<file path="config.mk">
export PLATFORM = ihp-sg13g2
export DESIGN_NAME = motor_pwm_driver
export DESIGN_NICKNAME = d
export VERILOG_FILES = /design/src/rtl/motor_pwm_driver.sv
export SDC_FILE = /design/constraint.sdc
export NUM_CORES = 1
export LEC_CHECK = 0
export ABC_AREA = 1
export BUFFER_PORTS_ARGS = -buffer_cell sg13g2_buf_2
export CAP_MARGIN = 30
export CORE_MARGIN = 18
export CORE_UTILIZATION = 63
export CTS_BUF_LIST = sg13g2_buf_8
export CTS_CLUSTER_DIAMETER = 150
export DETAILED_ROUTE_END_ITERATION = 12
export GPL_ROUTABILITY_DRIVEN = 1
export PLACE_DENSITY = 0.87
export SLEW_MARGIN = 20
export SYNTH_ARGS = -nofsm -noshare
export SYNTH_HDL_FRONTEND = slang
export SYNTH_SLANG_ARGS = --single-unit
</file>
<file path="constraint.sdc">
create_clock -name clk_50 -period 5.5 [get_ports clk_50]
set_input_delay 0 -clock clk_50 [delete_from_list [all_inputs] [get_ports clk_50]]
set_output_delay 0 -clock clk_50 [all_outputs]
set_load 0.005 [all_outputs]
</file>
<file path="src/rtl/motor_pwm_driver.sv">
// H-bridge PWM driver for two motors: period-synchronous command capture, clamping,
// slew limiting, dead-time on reversal and shoot-through-free registered outputs.
module motor_pwm_driver #(
    parameter int PRESCALE     = 196,
    parameter int RAMP_STEP    = 16,
    parameter int DEAD_PERIODS = 2
) (
    input  logic              clk_50,
    input  logic              reset,
    input  logic              enable,
    input  logic signed [8:0] duty_cycle1_fwd,
    input  logic signed [8:0] duty_cycle1_back,
    input  logic signed [8:0] duty_cycle2_fwd,
    input  logic signed [8:0] duty_cycle2_back,
    output logic              A1A,
    output logic              A1B,
    output logic              B1A,
    output logic              B1B,
    output logic              period_start,
    output logic [1:0]        m1_state,
    output logic [1:0]        m2_state,
    output logic              conflict
);

    typedef enum logic [1:0] {
        ST_COAST = 2'd0,
        ST_FWD   = 2'd1,
        ST_REV   = 2'd2,
        ST_DEAD  = 2'd3
    } mstate_t;

    localparam int PW = (PRESCALE > 1) ? $clog2(PRESCALE) : 1;
    localparam int DW = (DEAD_PERIODS > 0) ? $clog2(DEAD_PERIODS + 1) : 1;
    localparam logic [PW-1:0] LAST_PRE  = PW'(PRESCALE - 1);
    localparam logic [DW-1:0] DEAD_INIT = DW'(DEAD_PERIODS);
    localparam logic [8:0]    STEP9     = (RAMP_STEP > 255) ? 9'd255 : 9'(RAMP_STEP);

    function automatic logic [7:0] clamp_cmd(input logic signed [8:0] v);
        return v[8] ? 8'd0 : v[7:0];
    endfunction

    // Moves cur toward goal by at most STEP9; 9-bit math so neither direction wraps.
    function automatic logic [7:0] ramp_toward(input logic [7:0] cur, input logic [7:0] goal);
        logic [8:0] up;
        logic [8:0] gap;
        up  = {1'b0, cur} + STEP9;
        gap = {1'b0, cur} - {1'b0, goal};
        if (goal >= cur)
            return (up >= {1'b0, goal}) ? goal : up[7:0];
        else
            return (gap <= STEP9) ? goal : (cur - STEP9[7:0]);
    endfunction

    logic [PW-1:0] presc_q, presc_d;
    logic [7:0]    pwm_cnt_q, pwm_cnt_d;
    logic          tick;
    logic          boundary;
    logic          period_start_q;
    logic          conflict_q, conflict_d;

    logic signed [8:0] fwd_cmd  [2];
    logic signed [8:0] back_cmd [2];
    logic [7:0]        f_cl     [2];
    logic [7:0]        b_cl     [2];
    logic [7:0]        mag      [2];
    mstate_t           tgt_dir  [2];
    logic [1:0]        conflict_hit;

    mstate_t       state_q [2];
    mstate_t       state_d [2];
    logic [7:0]    eff_q   [2];
    logic [7:0]    eff_d   [2];
    logic [DW-1:0] dead_q  [2];
    logic [DW-1:0] dead_d  [2];
    logic [1:0]    drv_a_q, drv_a_d;
    logic [1:0]    drv_b_q, drv_b_d;

    assign fwd_cmd[0]  = duty_cycle1_fwd;
    assign fwd_cmd[1]  = duty_cycle2_fwd;
    assign back_cmd[0] = duty_cycle1_back;
    assign back_cmd[1] = duty_cycle2_back;

    always_comb begin
        tick      = (presc_q == LAST_PRE);
        boundary  = tick && (pwm_cnt_q == 8'd254);
        presc_d   = tick ? '0 : presc_q + PW'(1);
        pwm_cnt_d = pwm_cnt_q;
        if (tick)
            pwm_cnt_d = (pwm_cnt_q == 8'd254) ? 8'd0 : pwm_cnt_q + 8'd1;
    end

    always_comb begin
        conflict_hit = '0;
        for (int m = 0; m < 2; m++) begin
            state_d[m] = state_q[m];
            eff_d[m]   = eff_q[m];
            dead_d[m]  = dead_q[m];
            f_cl[m]    = clamp_cmd(fwd_cmd[m]);
            b_cl[m]    = clamp_cmd(back_cmd[m]);
            tgt_dir[m] = ST_COAST;
            mag[m]     = 8'd0;
            if (f_cl[m] != 8'd0 && b_cl[m] == 8'd0) begin
                tgt_dir[m] = ST_FWD;
                mag[m]     = f_cl[m];
            end else if (b_cl[m] != 8'd0 && f_cl[m] == 8'd0) begin
                tgt_dir[m] = ST_REV;
                mag[m]     = b_cl[m];
            end
            conflict_hit[m] = (f_cl[m] != 8'd0) && (b_cl[m] != 8'd0);

            if (!enable) begin
                state_d[m] = ST_COAST;
                eff_d[m]   = 8'd0;
                dead_d[m]  = '0;
            end else if (boundary) begin
                case (state_q[m])
                    ST_COAST: begin
                        if (tgt_dir[m] != ST_COAST) begin
                            state_d[m] = tgt_dir[m];
                            eff_d[m]   = ramp_toward(8'd0, mag[m]);
                        end
                    end
                    ST_FWD, ST_REV: begin
                        if (tgt_dir[m] == ST_COAST) begin
                            state_d[m] = ST_COAST;
                            eff_d[m]   = 8'd0;
                        end else if (tgt_dir[m] == state_q[m]) begin
                            eff_d[m] = ramp_toward(eff_q[m], mag[m]);
                        end else begin
                            state_d[m] = ST_DEAD;
                            eff_d[m]   = 8'd0;
                            dead_d[m]  = DEAD_INIT;
                        end
                    end
                    default: begin
                        // Dead time always ends in COAST; the new direction starts a period later.
                        if (dead_q[m] > DW'(1)) begin
                            dead_d[m] = dead_q[m] - DW'(1);
                        end else begin
                            dead_d[m]  = '0;
                            state_d[m] = ST_COAST;
                        end
                    end
                endcase
            end

            drv_a_d[m] = enable && (state_q[m] == ST_FWD) && (pwm_cnt_q < eff_q[m]);
            drv_b_d[m] = enable && (state_q[m] == ST_REV) && (pwm_cnt_q < eff_q[m]);
        end
        conflict_d = conflict_q | (boundary & (|conflict_hit));
    end

    always_ff @(posedge clk_50 or posedge reset) begin
        if (reset) begin
            presc_q        <= '0;
            pwm_cnt_q      <= 8'd0;
            period_start_q <= 1'b0;
            conflict_q     <= 1'b0;
            drv_a_q        <= '0;
            drv_b_q        <= '0;
            for (int m = 0; m < 2; m++) begin
                state_q[m] <= ST_COAST;
                eff_q[m]   <= 8'd0;
                dead_q[m]  <= '0;
            end
        end else begin
            presc_q        <= presc_d;
            pwm_cnt_q      <= pwm_cnt_d;
            period_start_q <= boundary;
            conflict_q     <= conflict_d;
            drv_a_q        <= drv_a_d;
            drv_b_q        <= drv_b_d;
            for (int m = 0; m < 2; m++) begin
                state_q[m] <= state_d[m];
                eff_q[m]   <= eff_d[m];
                dead_q[m]  <= dead_d[m];
            end
        end
    end

    assign A1A          = drv_a_q[0];
    assign A1B          = drv_b_q[0];
    assign B1A          = drv_a_q[1];
    assign B1B          = drv_b_q[1];
    assign period_start = period_start_q;
    assign m1_state     = state_q[0];
    assign m2_state     = state_q[1];
    assign conflict     = conflict_q;

endmodule

</file>
==> flow_summary.yaml, run 1 <==
status:
  status: "finished, final reports clean"
clock_tree:
  cts_setup_buffers: 0
  clk_pin_slew_ps: 30
  h-tree-depth: 3
  cts_resized: 0
  clk_latency_ps: 170
  numCtsBuffers: 9
  cts_sinks: 46
  cts_tree: "done"
  cts_buffer_depth: 2
  cts_hold_buf: 0
  cts-root-buf: "buf_8"
pwr:
  pwr-share-clk: 0.227
  power.leakage_nw: 248
  peakVddDrop_mv: 2.20
  power-per-cell-area_nw_per_um2: 111
  p_sw_mw: 0.229
  swShare: 0.257
  seqPwrFrac: 0.534
  p_int_mw: 0.662
  power_frac_comb: 0.238
logic_synthesis:
  ys_types: 31
  synth_area_leaders: "dfrbpq_1, nand2_1, inv_1"
  synth_largest_area_cell: "dfrbpq_1"
  synth_top_area_frac: 0.302
  synthCells: 681
  post_synth_instance_area_um2: 7460
  synth_fp_nets: 720
  syn_avg_cell_area_um2: 11.0
  ys_seq_area_frac: 0.302
  yosysWarnings: 1
  synth-seq-cells: 46
floorplan:
  start_util: 0.650
  die_y_um: 145
  io_pins: 49
  fp-row-count: 28
  n_tap_cell: 0
  die_x_um: 145
  core_um2: 11500
  dieArea_um2: 21000
sta:
  rsz0062_at_grt: "false"
  relSlewSlack: 0.885
  holdWs_ps: 112
  tightestPinTransition_ps: 288
  setup_viol_count_final: 0
  fin_worst_skew_ps: 2.37
  post-route-min-period_ps: 2320
  clock.fmax_mhz: 431
  period_share: 0.422
  finalHoldViolCount: 0
  tns_ps: 0
  slew_violations: 0
  finalWorstSetupSlack_ps: 3180
  drv_fanout: 0
setup_path:
  critPathRequiredTime_ps: 5550
  crit_fanout: 8
  crit_type: "in2reg"
  endpoint_kind: "flop"
  critPathArrivalTime_ps: 2370
  start_kind: "input port"
cells_and_area:
  syn_to_final_growth_pct: 7.80
  nets: 777
  layout_common_cells: "nand2_1, inv_1, nor2_1"
  fill_cells: 622
  drive_above_1_share: 0.126
  layout_commonest_cell: "nand2_1"
  diodes: 0
worst_hold_path:
  hp-class: "in2async"
drt:
  drt-total-wl_mm: 14.5
  vias: 4437
  dr.pass1.iters: 4
  wl_per_cell_um: 19.6
  routed-wl-metal3_mm: 6.19
  wl_metal4_um: 762
  viasPerCell: 6.01
  wl_metal2_mm: 7.54
  drtAntennaViolNets: 0
  drcViolationCount: 0
  drt_iter0_drc: 276
grt:
  grt_util_all_layers: 0.0958
  grt_pass1_wl_mm: 24.5
  grt_max_degree: 9
  antenna_found_initial: 0
  grt_pass1_vias: 4275
  grt.overflow.total: 0
placed_design:
  hpwlAfterDp_mm: 12.1
  routabilityCongestion: 0.495
  post-place-ws_ps: 3020
  port_buffers: 48
job:
  maxCapViolCount: 0
[per-stage QoR]
step / util / instance area (um2) / total power [mW] / instances
after floorplan: - / 7460 / 0.642 / 681
after global placement: 0.681 / 7820 / 0.681 / 727
after detailed placement: 0.681 / 7820 / 0.689 / 727
after CTS: 0.701 / 8050 / 0.890 / 738
after global routing: 0.701 / 8050 / 0.933 / 738
final: 0.701 / 8050 / 0.892 / 738
[layer usage]
metal,part of all wire,GRT usage
Metal3,0.43,0.149
Metal4,0.053,0.000438
Metal5,0.00034,0
Metal2,0.52,0.246
[logic make-up after synthesis]
kind of cell | count (synthesis) | synth area share
compound gates | 108 | 0.141
simple gates | 376 | 0.410
mux | 2 | 0.00486
xor+xnor | 14 | 0.0272
flops | 46 | 0.302
buf+inv | 135 | 0.115
[power groups by stage]
stage	Combinational [mW]	Sequential, mW	Clock, mW
CTS	0.210	0.476	0.205
finish	0.213	0.476	0.203
floorplan	0.168	0.474	0
global route	0.239	0.478	0.216
global placement	0.201	0.480	0
detailed placement	0.208	0.480	0
[sequential cells by signal, summed over array words and instances, names as in the netlist]
name,flops
m1_state,2
dead_q,4
drv_b_q,2
drv_a_q,2
presc_q,8
pwm_cnt_q,8
period_start,1
conflict,1
m2_state,2
eff_q,16
[synth_stat cells]
master    instances
nand2_2          15
o21ai_1          46
inv_2             5
mux2_1            2
a22oi_1          26
inv_1           113
nand2b_1         11
nand4_1           5
nor2b_2           1
nand2_1         161
nor2_1           78
and2_1            1
xor2_1            2
nand3_1          52
nand3b_1          3
a21oi_2           1
a21oi_1          30
xnor2_1          12
nor2b_1          12
nor4_1            3
a21o_1            4
buf_4             1
and3_1            1
nor3_1           21
dfrbpq_1         46
buf_8             1
buf_16            1
buf_1            12
a221oi_1          1
nor2_2           12
inv_8             2
[critical path, cell delays in order]
cell and delay, ps:
buf_2 60, buf_1 140, nor2_1 80, nor2_1 70, nand2_1 70, nor2_2 160, inv_1 140, o21ai_1 190
nand2_1 80, nand3_1 80, nand3_1 110, nand3_1 100, nand3_1 130, nand2_1 60, nand2b_1 60, a21oi_1 80
nand3_1 270, nand2_2 90, nand2_1 100, a21oi_2 140, inv_2 70, nand2_1 50, nand2_1 50
[final timing paths]
check | startpoint | end | slack (ps) | cells after the start
worst max-delay path | duty_cycle1_fwd[8] | eff_q[10] | 3180 | 23
worst min-delay path | reset | drv_b_q[0] | 110 | 2
worst max register to register | eff_q[12] | eff_q[10] | 3610 | 15
worst min register to register | presc_q[1] | presc_q[1] | 270 | 1
max in group asynchronous | reset | presc_q[0] | 4540 | 6
min in group clk_50 | enable | drv_b_q[1] | 190 | 4
[area by class of cell]
class / count / area, um2 / share of cell area
inverters: 120 / 688 / 0.0855
multi-input cells: 500 / 4350 / 0.541
clock buffers: 9 / 212 / 0.0264
repair buffers: 61 / 530 / 0.0659
flip-flops and latches: 46 / 2250 / 0.280
clock inverters: 2 / 10.9 / 0.00135
Power figures use the tool's default switching activity.
==> run 2: changes to the inputs <==
--- a/config.mk
+++ b/config.mk
@@ -5,16 +5,16 @@
 export SDC_FILE = /design/constraint.sdc
 export NUM_CORES = 1
 export LEC_CHECK = 0
-export ABC_AREA = 1
+export ABC_AREA = 0
 export BUFFER_PORTS_ARGS = -buffer_cell sg13g2_buf_2
 export CAP_MARGIN = 30
 export CORE_MARGIN = 18
-export CORE_UTILIZATION = 63
+export CORE_UTILIZATION = 57
 export CTS_BUF_LIST = sg13g2_buf_8
 export CTS_CLUSTER_DIAMETER = 150
 export DETAILED_ROUTE_END_ITERATION = 12
 export GPL_ROUTABILITY_DRIVEN = 1
-export PLACE_DENSITY = 0.87
+export PLACE_DENSITY = 0.83
 export SLEW_MARGIN = 20
 export SYNTH_ARGS = -nofsm -noshare
 export SYNTH_HDL_FRONTEND = slang
==> constraint.sdc (replaced) <==
create_clock -name clk_50 -period 2 [get_ports clk_50]
set_input_delay 0 -clock clk_50 [delete_from_list [all_inputs] [get_ports clk_50]]
set_output_delay 0 -clock clk_50 [all_outputs]
set_load 0.005 [all_outputs]
==> run 2 against run 1 <==
Against the previous run: the run now ends with negative setup slack unresolved; synthesized cell count fell by 1.0%; worst setup slack worse by 3300 ps; clock skew is 2.0 ps higher; synthesized area grew 11%; critical path depth decreased by 7; critical path type unchanged; largest power group unchanged.
==> flow_summary.yaml, run 2 <==
cells_and_area:
  fill_cells: 620
  layout_commonest_cell: "buf_1"
  top_register: "eff_q"
  drive_above_1_share: 0.137
  syn_to_final_growth_pct: 22.7
  multiInputGateArea_um2: 5450
  post-route-util: 0.724
  diodes: 0
  nets: 902
  final_cells: 863
  seqCellArea_um2: 2250
  layout_common_cells: "buf_1, o21ai_1, nor2_1"
  top_regs: "eff_q x16, presc_q x8, pwm_cnt_q x8"
  largest_reg_flops: 16
drt:
  viasPerCell: 6.70
  vias: 5784
  dr.pass1.iters: 5
  drt-total-wl_mm: 20.1
  drtAntennaViolNets: 0
  drt_iter0_drc: 659
  wl_per_cell_um: 23.3
  drcViolationCount: 0
floorplan:
  die_y_um: 157
  io_pins: 49
  die_x_um: 157
  fp-row-count: 31
  start_util: 0.590
  dieArea_um2: 24500
  n_tap_cell: 0
  core_um2: 14100
placed_design:
  port_buffers: 48
  dp.cells: 820
  routabilityCongestion: 0.509
  hpwlAfterDp_mm: 15.2
  post-place-ws_ps: -344
sta:
  holdWs_ps: 129
  relSlewSlack: 0.891
  setup_viol_count_final: 7
  drv_fanout: 0
  fin_worst_skew_ps: 4.32
  post-route-min-period_ps: 2120
  slew_violations: 0
  finalWorstSetupSlack_ps: -122
  period_share: 1.06
  finalHoldViolCount: 0
  clock.fmax_mhz: 471
  tightestPinTransition_ps: 272
  rsz0062_at_grt: "true"
clock_tree:
  cts_hold_buf: 0
  cts_buffer_depth: 2
  numCtsBuffers: 9
  h-tree-depth: 3
  cts-root-buf: "buf_8"
  clk_pin_slew_ps: 30
  cts_sinks: 46
  cts_tree: "done"
  clk_latency_ps: 170
logic_synthesis:
  synth_area_leaders: "dfrbpq_1, o21ai_1, nor2_1"
  synth_top_area_frac: 0.272
  yosysWarnings: 1
  post_synth_instance_area_um2: 8300
  synth_commonest_cells: "o21ai_1, nor2_1, nand2_1"
  ys_types: 34
  synth-main-ff-cell: "dfrbpq_1"
  synth-seq-cells: 46
  syn_avg_cell_area_um2: 12.3
  ys_seq_area_frac: 0.272
  synthCells: 674
  yosysMostFrequentCell: "o21ai_1"
  synth_largest_area_cell: "dfrbpq_1"
  synth_fp_nets: 713
pwr:
  swShare: 0.233
  peakVddDrop_mv: 3.46
  pwr-share-clk: 0.230
  p_int_mw: 1.87
  power.total_mw: 2.43
  power-per-cell-area_nw_per_um2: 239
  power.leakage_nw: 319
  power_frac_comb: 0.247
  seqPwrFrac: 0.523
  p_sw_mw: 0.567
setup_path:
  crit_type: "in2reg"
  timing.rr.end: "eff_q[5]"
  r2r-start: "eff_q[2]"
  critPathRequiredTime_ps: 2050
  ff2ff_path_depth: 14
  start_kind: "input port"
  crit_fanout: 7
  critPathArrivalTime_ps: 2170
  r2r_slack_ps: -60
  endpoint_kind: "flop"
grt:
  antenna_found_initial: 0
  grt_pass1_vias: 5068
  grt_pass1_wl_mm: 30.7
  grt_util_all_layers: 0.105
  grt.overflow.total: 0
  grt_max_degree: 9
status:
  violations: "negative setup slack"
  status: "finished with violations"
worst_hold_path:
  hp-class: "in2async"
job:
  maxCapViolCount: 0
[run 2: changes by cell type after synthesis, sizes merged, moves of 23 or more]
cell	delta
inv	-86
nor2	-27
nor4	+24
o21ai	+23
nand2	-123
buf	+42
[run 2: logic make-up (layout without fill, tap and decap cells)]
group,Yosys count,after routing,share of synthesized area
muxes,5,5,0.0109
buffers and inverters,91,280,0.0912
AOI/OAI and AO/OA,180,180,0.223
DFF,46,46,0.272
xor gates and xnor gates,21,21,0.0368
and+or+nand+nor,331,331,0.366
[run 2: power by group through the flow]
stage          clock, mW  combinational, mW  sequential [mW]
2_1_floorplan          0              0.364             1.27
4_1_cts            0.570              0.525             1.27
3_5_place_dp           0              0.513             1.28
6_report           0.560              0.602             1.27
5_1_grt            0.606              0.659             1.27
3_3_place_gp           0              0.493             1.28
[run 2: through the flow]
stage / setup TNS (ps) / area (um2)
6_report: -694 / 10200
5_1_grt: -2150 / 10200
4_1_cts: 0 / 9650
3_5_place_dp: -2850 / 9330
3_3_place_gp: -807 / 9330
2_1_floorplan: 0 / 8300
[run 2: how the worst max path moves through the flow]
stage,from,to,slack (ps)
CTS,duty_cycle2_fwd[5],eff_q[5],2
global route,duty_cycle2_fwd[4],eff_q[5],-290
detailed placement,duty_cycle2_fwd[5],eff_q[5],-340
floorplan,duty_cycle2_fwd[7],eff_q[5],80
global placement,duty_cycle2_back[5],eff_q[5],-140
finish,duty_cycle2_fwd[4],eff_q[5],-120
[run 2: area by class of cell]
type,count,share of cell area
timing repair buffer,235,0.203
sequential,46,0.221
clock buffer,9,0.0209
inverter,34,0.0182
multi-input combinational,537,0.536
clock inverter,2,0.00107
[run 2: timing repair]
action / 4_1_cts / 5_1_grt
endpoints found under the setup margin: 7 / 16
setup buffers: 5 / 28
gates cloned: 0 / 0
pin swaps: 8 / 46
gates resized for setup: 8 / 37
[run 2: critical path, cell delays in order]
cell and delay (ps):
buf_16 60, nor4_2 150, a21o_1 190, a22oi_1 180, o21ai_1 160, buf_1 120, nand2_2 130, nor4_2 180
nor3_2 90, a22oi_1 120, nand3_1 110, a221oi_1 240, nor2b_2 120, buf_1 90, a221oi_1 140, o21ai_1 90
[run 2: per-layer routing]
metal / vias to the layer above / wire length, um / track usage
Metal5: - / 123 / 0
Metal4: 9 / 2140 / 0.00393
Metal3: 397 / 7950 / 0.154
Metal2: 2583 / 9930 / 0.276
Metal1: 2795 / - / -
==> run 3: changes to the inputs <==
--- a/config.mk
+++ b/config.mk
@@ -6,7 +6,7 @@
 export NUM_CORES = 1
 export LEC_CHECK = 0
 export ABC_AREA = 0
-export BUFFER_PORTS_ARGS = -buffer_cell sg13g2_buf_2
+export BUFFER_PORTS_ARGS = -buffer_cell sg13g2_buf_4
 export CAP_MARGIN = 30
 export CORE_MARGIN = 18
 export CORE_UTILIZATION = 57
==> run 3 against run 2 <==
Against the previous run: the run still ends with negative setup slack unresolved; sequential share of layout area is 0.67 points lower; cell area is 3.2% higher; fmax is 0.25% lower; largest cell class unchanged; total power is 2.3% higher; wire length is 10% higher; worst setup slack worse by 5.3 ps.
==> flow_summary.yaml, run 3 (same netlist as run 2, synthesis figures left out) <==
worst_hold_path:
  worstHoldStart: "enable"
  hp-class: "in2reg"
  whs_path_depth: 3
  hold_end: "drv_a_q[1]"
clock_tree:
  h-tree-depth: 3
  cts-root-buf: "buf_8"
  cts_hold_buf: 0
  cts_sinks: 46
  cts_tree: "done"
  clk_pin_slew_ps: 30
  clk_latency_ps: 170
  numCtsBuffers: 9
  cts_buffer_depth: 2
sta:
  relSlewSlack: 0.876
  rsz0062_at_grt: "true"
  setup_viol_count_final: 12
  tightestPinTransition_ps: 311
  holdWs_ps: 35.9
  slew_violations: 0
  period_share: 1.06
  drv_fanout: 0
  finalHoldViolCount: 0
  finalWorstSetupSlack_ps: -128
  post-route-min-period_ps: 2130
  fin_worst_skew_ps: 3.83
  clock.fmax_mhz: 470
cells_and_area:
  diodes: 0
  final_cells: 854
  top_register: "eff_q"
  top_regs: "eff_q x16, presc_q x8, pwm_cnt_q x8"
  largest_reg_flops: 16
  layout_commonest_cell: "buf_1"
  nets: 893
  post-route-util: 0.747
  layout_common_cells: "buf_1, o21ai_1, nor2_1"
  drive_above_1_share: 0.150
  syn_to_final_growth_pct: 26.6
floorplan:
  die_x_um: 157
  dieArea_um2: 24500
  n_tap_cell: 0
  io_pins: 49
  start_util: 0.590
  core_um2: 14100
  fp-row-count: 31
  die_y_um: 157
grt:
  antenna_found_initial: 0
  grt.overflow.total: 0
  grt_pass1_vias: 5120
  grt_util_all_layers: 0.107
  grt_pass1_wl_mm: 30.9
  grt_max_degree: 9
setup_path:
  crit_type: "in2reg"
  start_kind: "input port"
  timing.rr.end: "eff_q[5]"
  critPathRequiredTime_ps: 2050
  r2r_slack_ps: -60
  endpoint_kind: "flop"
  critPathArrivalTime_ps: 2180
  ff2ff_path_depth: 13
  crit_fanout: 7
  r2r-start: "eff_q[2]"
drt:
  drt_iter0_drc: 651
  drtAntennaViolNets: 0
  drt-total-wl_mm: 22.2
  drcViolationCount: 0
  vias: 6113
  dr.pass1.iters: 5
  wl_per_cell_um: 26.0
  viasPerCell: 7.16
placed_design:
  routabilityCongestion: 0.535
  hpwlAfterDp_mm: 15.3
  dp.cells: 801
  port_buffers: 48
status:
  violations: "negative setup slack"
  status: "finished with violations"
pwr:
  power.total_mw: 2.49
  power.leakage_nw: 301
  peakVddDrop_mv: 6.53
  power-per-cell-area_nw_per_um2: 237
job:
  maxCapViolCount: 0
## run 3: power by group
group          internal [mW]  switching (mW)
registers               1.26          0.0130
clock network          0.334           0.245
logic                  0.300           0.340
## run 3: cell type report
type                       count  area [um2]
sequential                    46        2260
timing repair buffer         226        2370
inverter                      34         185
clock inverter                 2        10.9
fill                         619        3560
clock buffer                   9         212
multi-input combinational    537        5470
## run 3: repair_timing
item,in CTS,in global routing
cloned,0,0
resized for setup,7,56
setup endpoints to repair,6,16
setup buffers,4,39
pin swaps,6,58
## run 3: how the worst max path moves through the flow
stage | start | end | slack, ps | cells past startpoint
floorplan | duty_cycle2_fwd[7] | eff_q[5] | 80 | 17
global placement | duty_cycle2_back[5] | eff_q[5] | -100 | 17
detailed placement | duty_cycle2_fwd[7] | eff_q[2] | -260 | 18
CTS | duty_cycle2_fwd[7] | eff_q[5] | 1 | 18
global route | duty_cycle2_fwd[7] | eff_q[4] | -240 | 17
finish | duty_cycle2_fwd[7] | eff_q[5] | -130 | 15
## run 3: layer usage
layer | up-vias | wire, um | track usage
Metal1 | 2781 | - | -
Metal2 | 2766 | 10500 | 0.282
Metal3 | 554 | 8450 | 0.154
Metal4 | 12 | 3160 | 0.00468
Metal5 | - | 73 | 0
## run 3: critical path, stage by stage
cell,delay (ps)
buf_4,60
nor4_2,160
a21o_1,170
a22oi_1,180
o21ai_1,230
and2_2,200
a22oi_1,110
or3_1,160
a22oi_1,140
nand3_1,120
a221oi_1,210
nor2b_2,70
buf_2,90
a221oi_1,180
o21ai_1,90
## run 3: through the flow
stage	worst slack, ps	setup TNS (ps)	area (um2)
6_report	-128	-817	10500
5_1_grt	-240	-2270	10500
4_1_cts	1.02	0	9750
3_5_place_dp	-259	-2540	9450
3_3_place_gp	-95.5	-647	9450
2_1_floorplan	78.9	0	8300
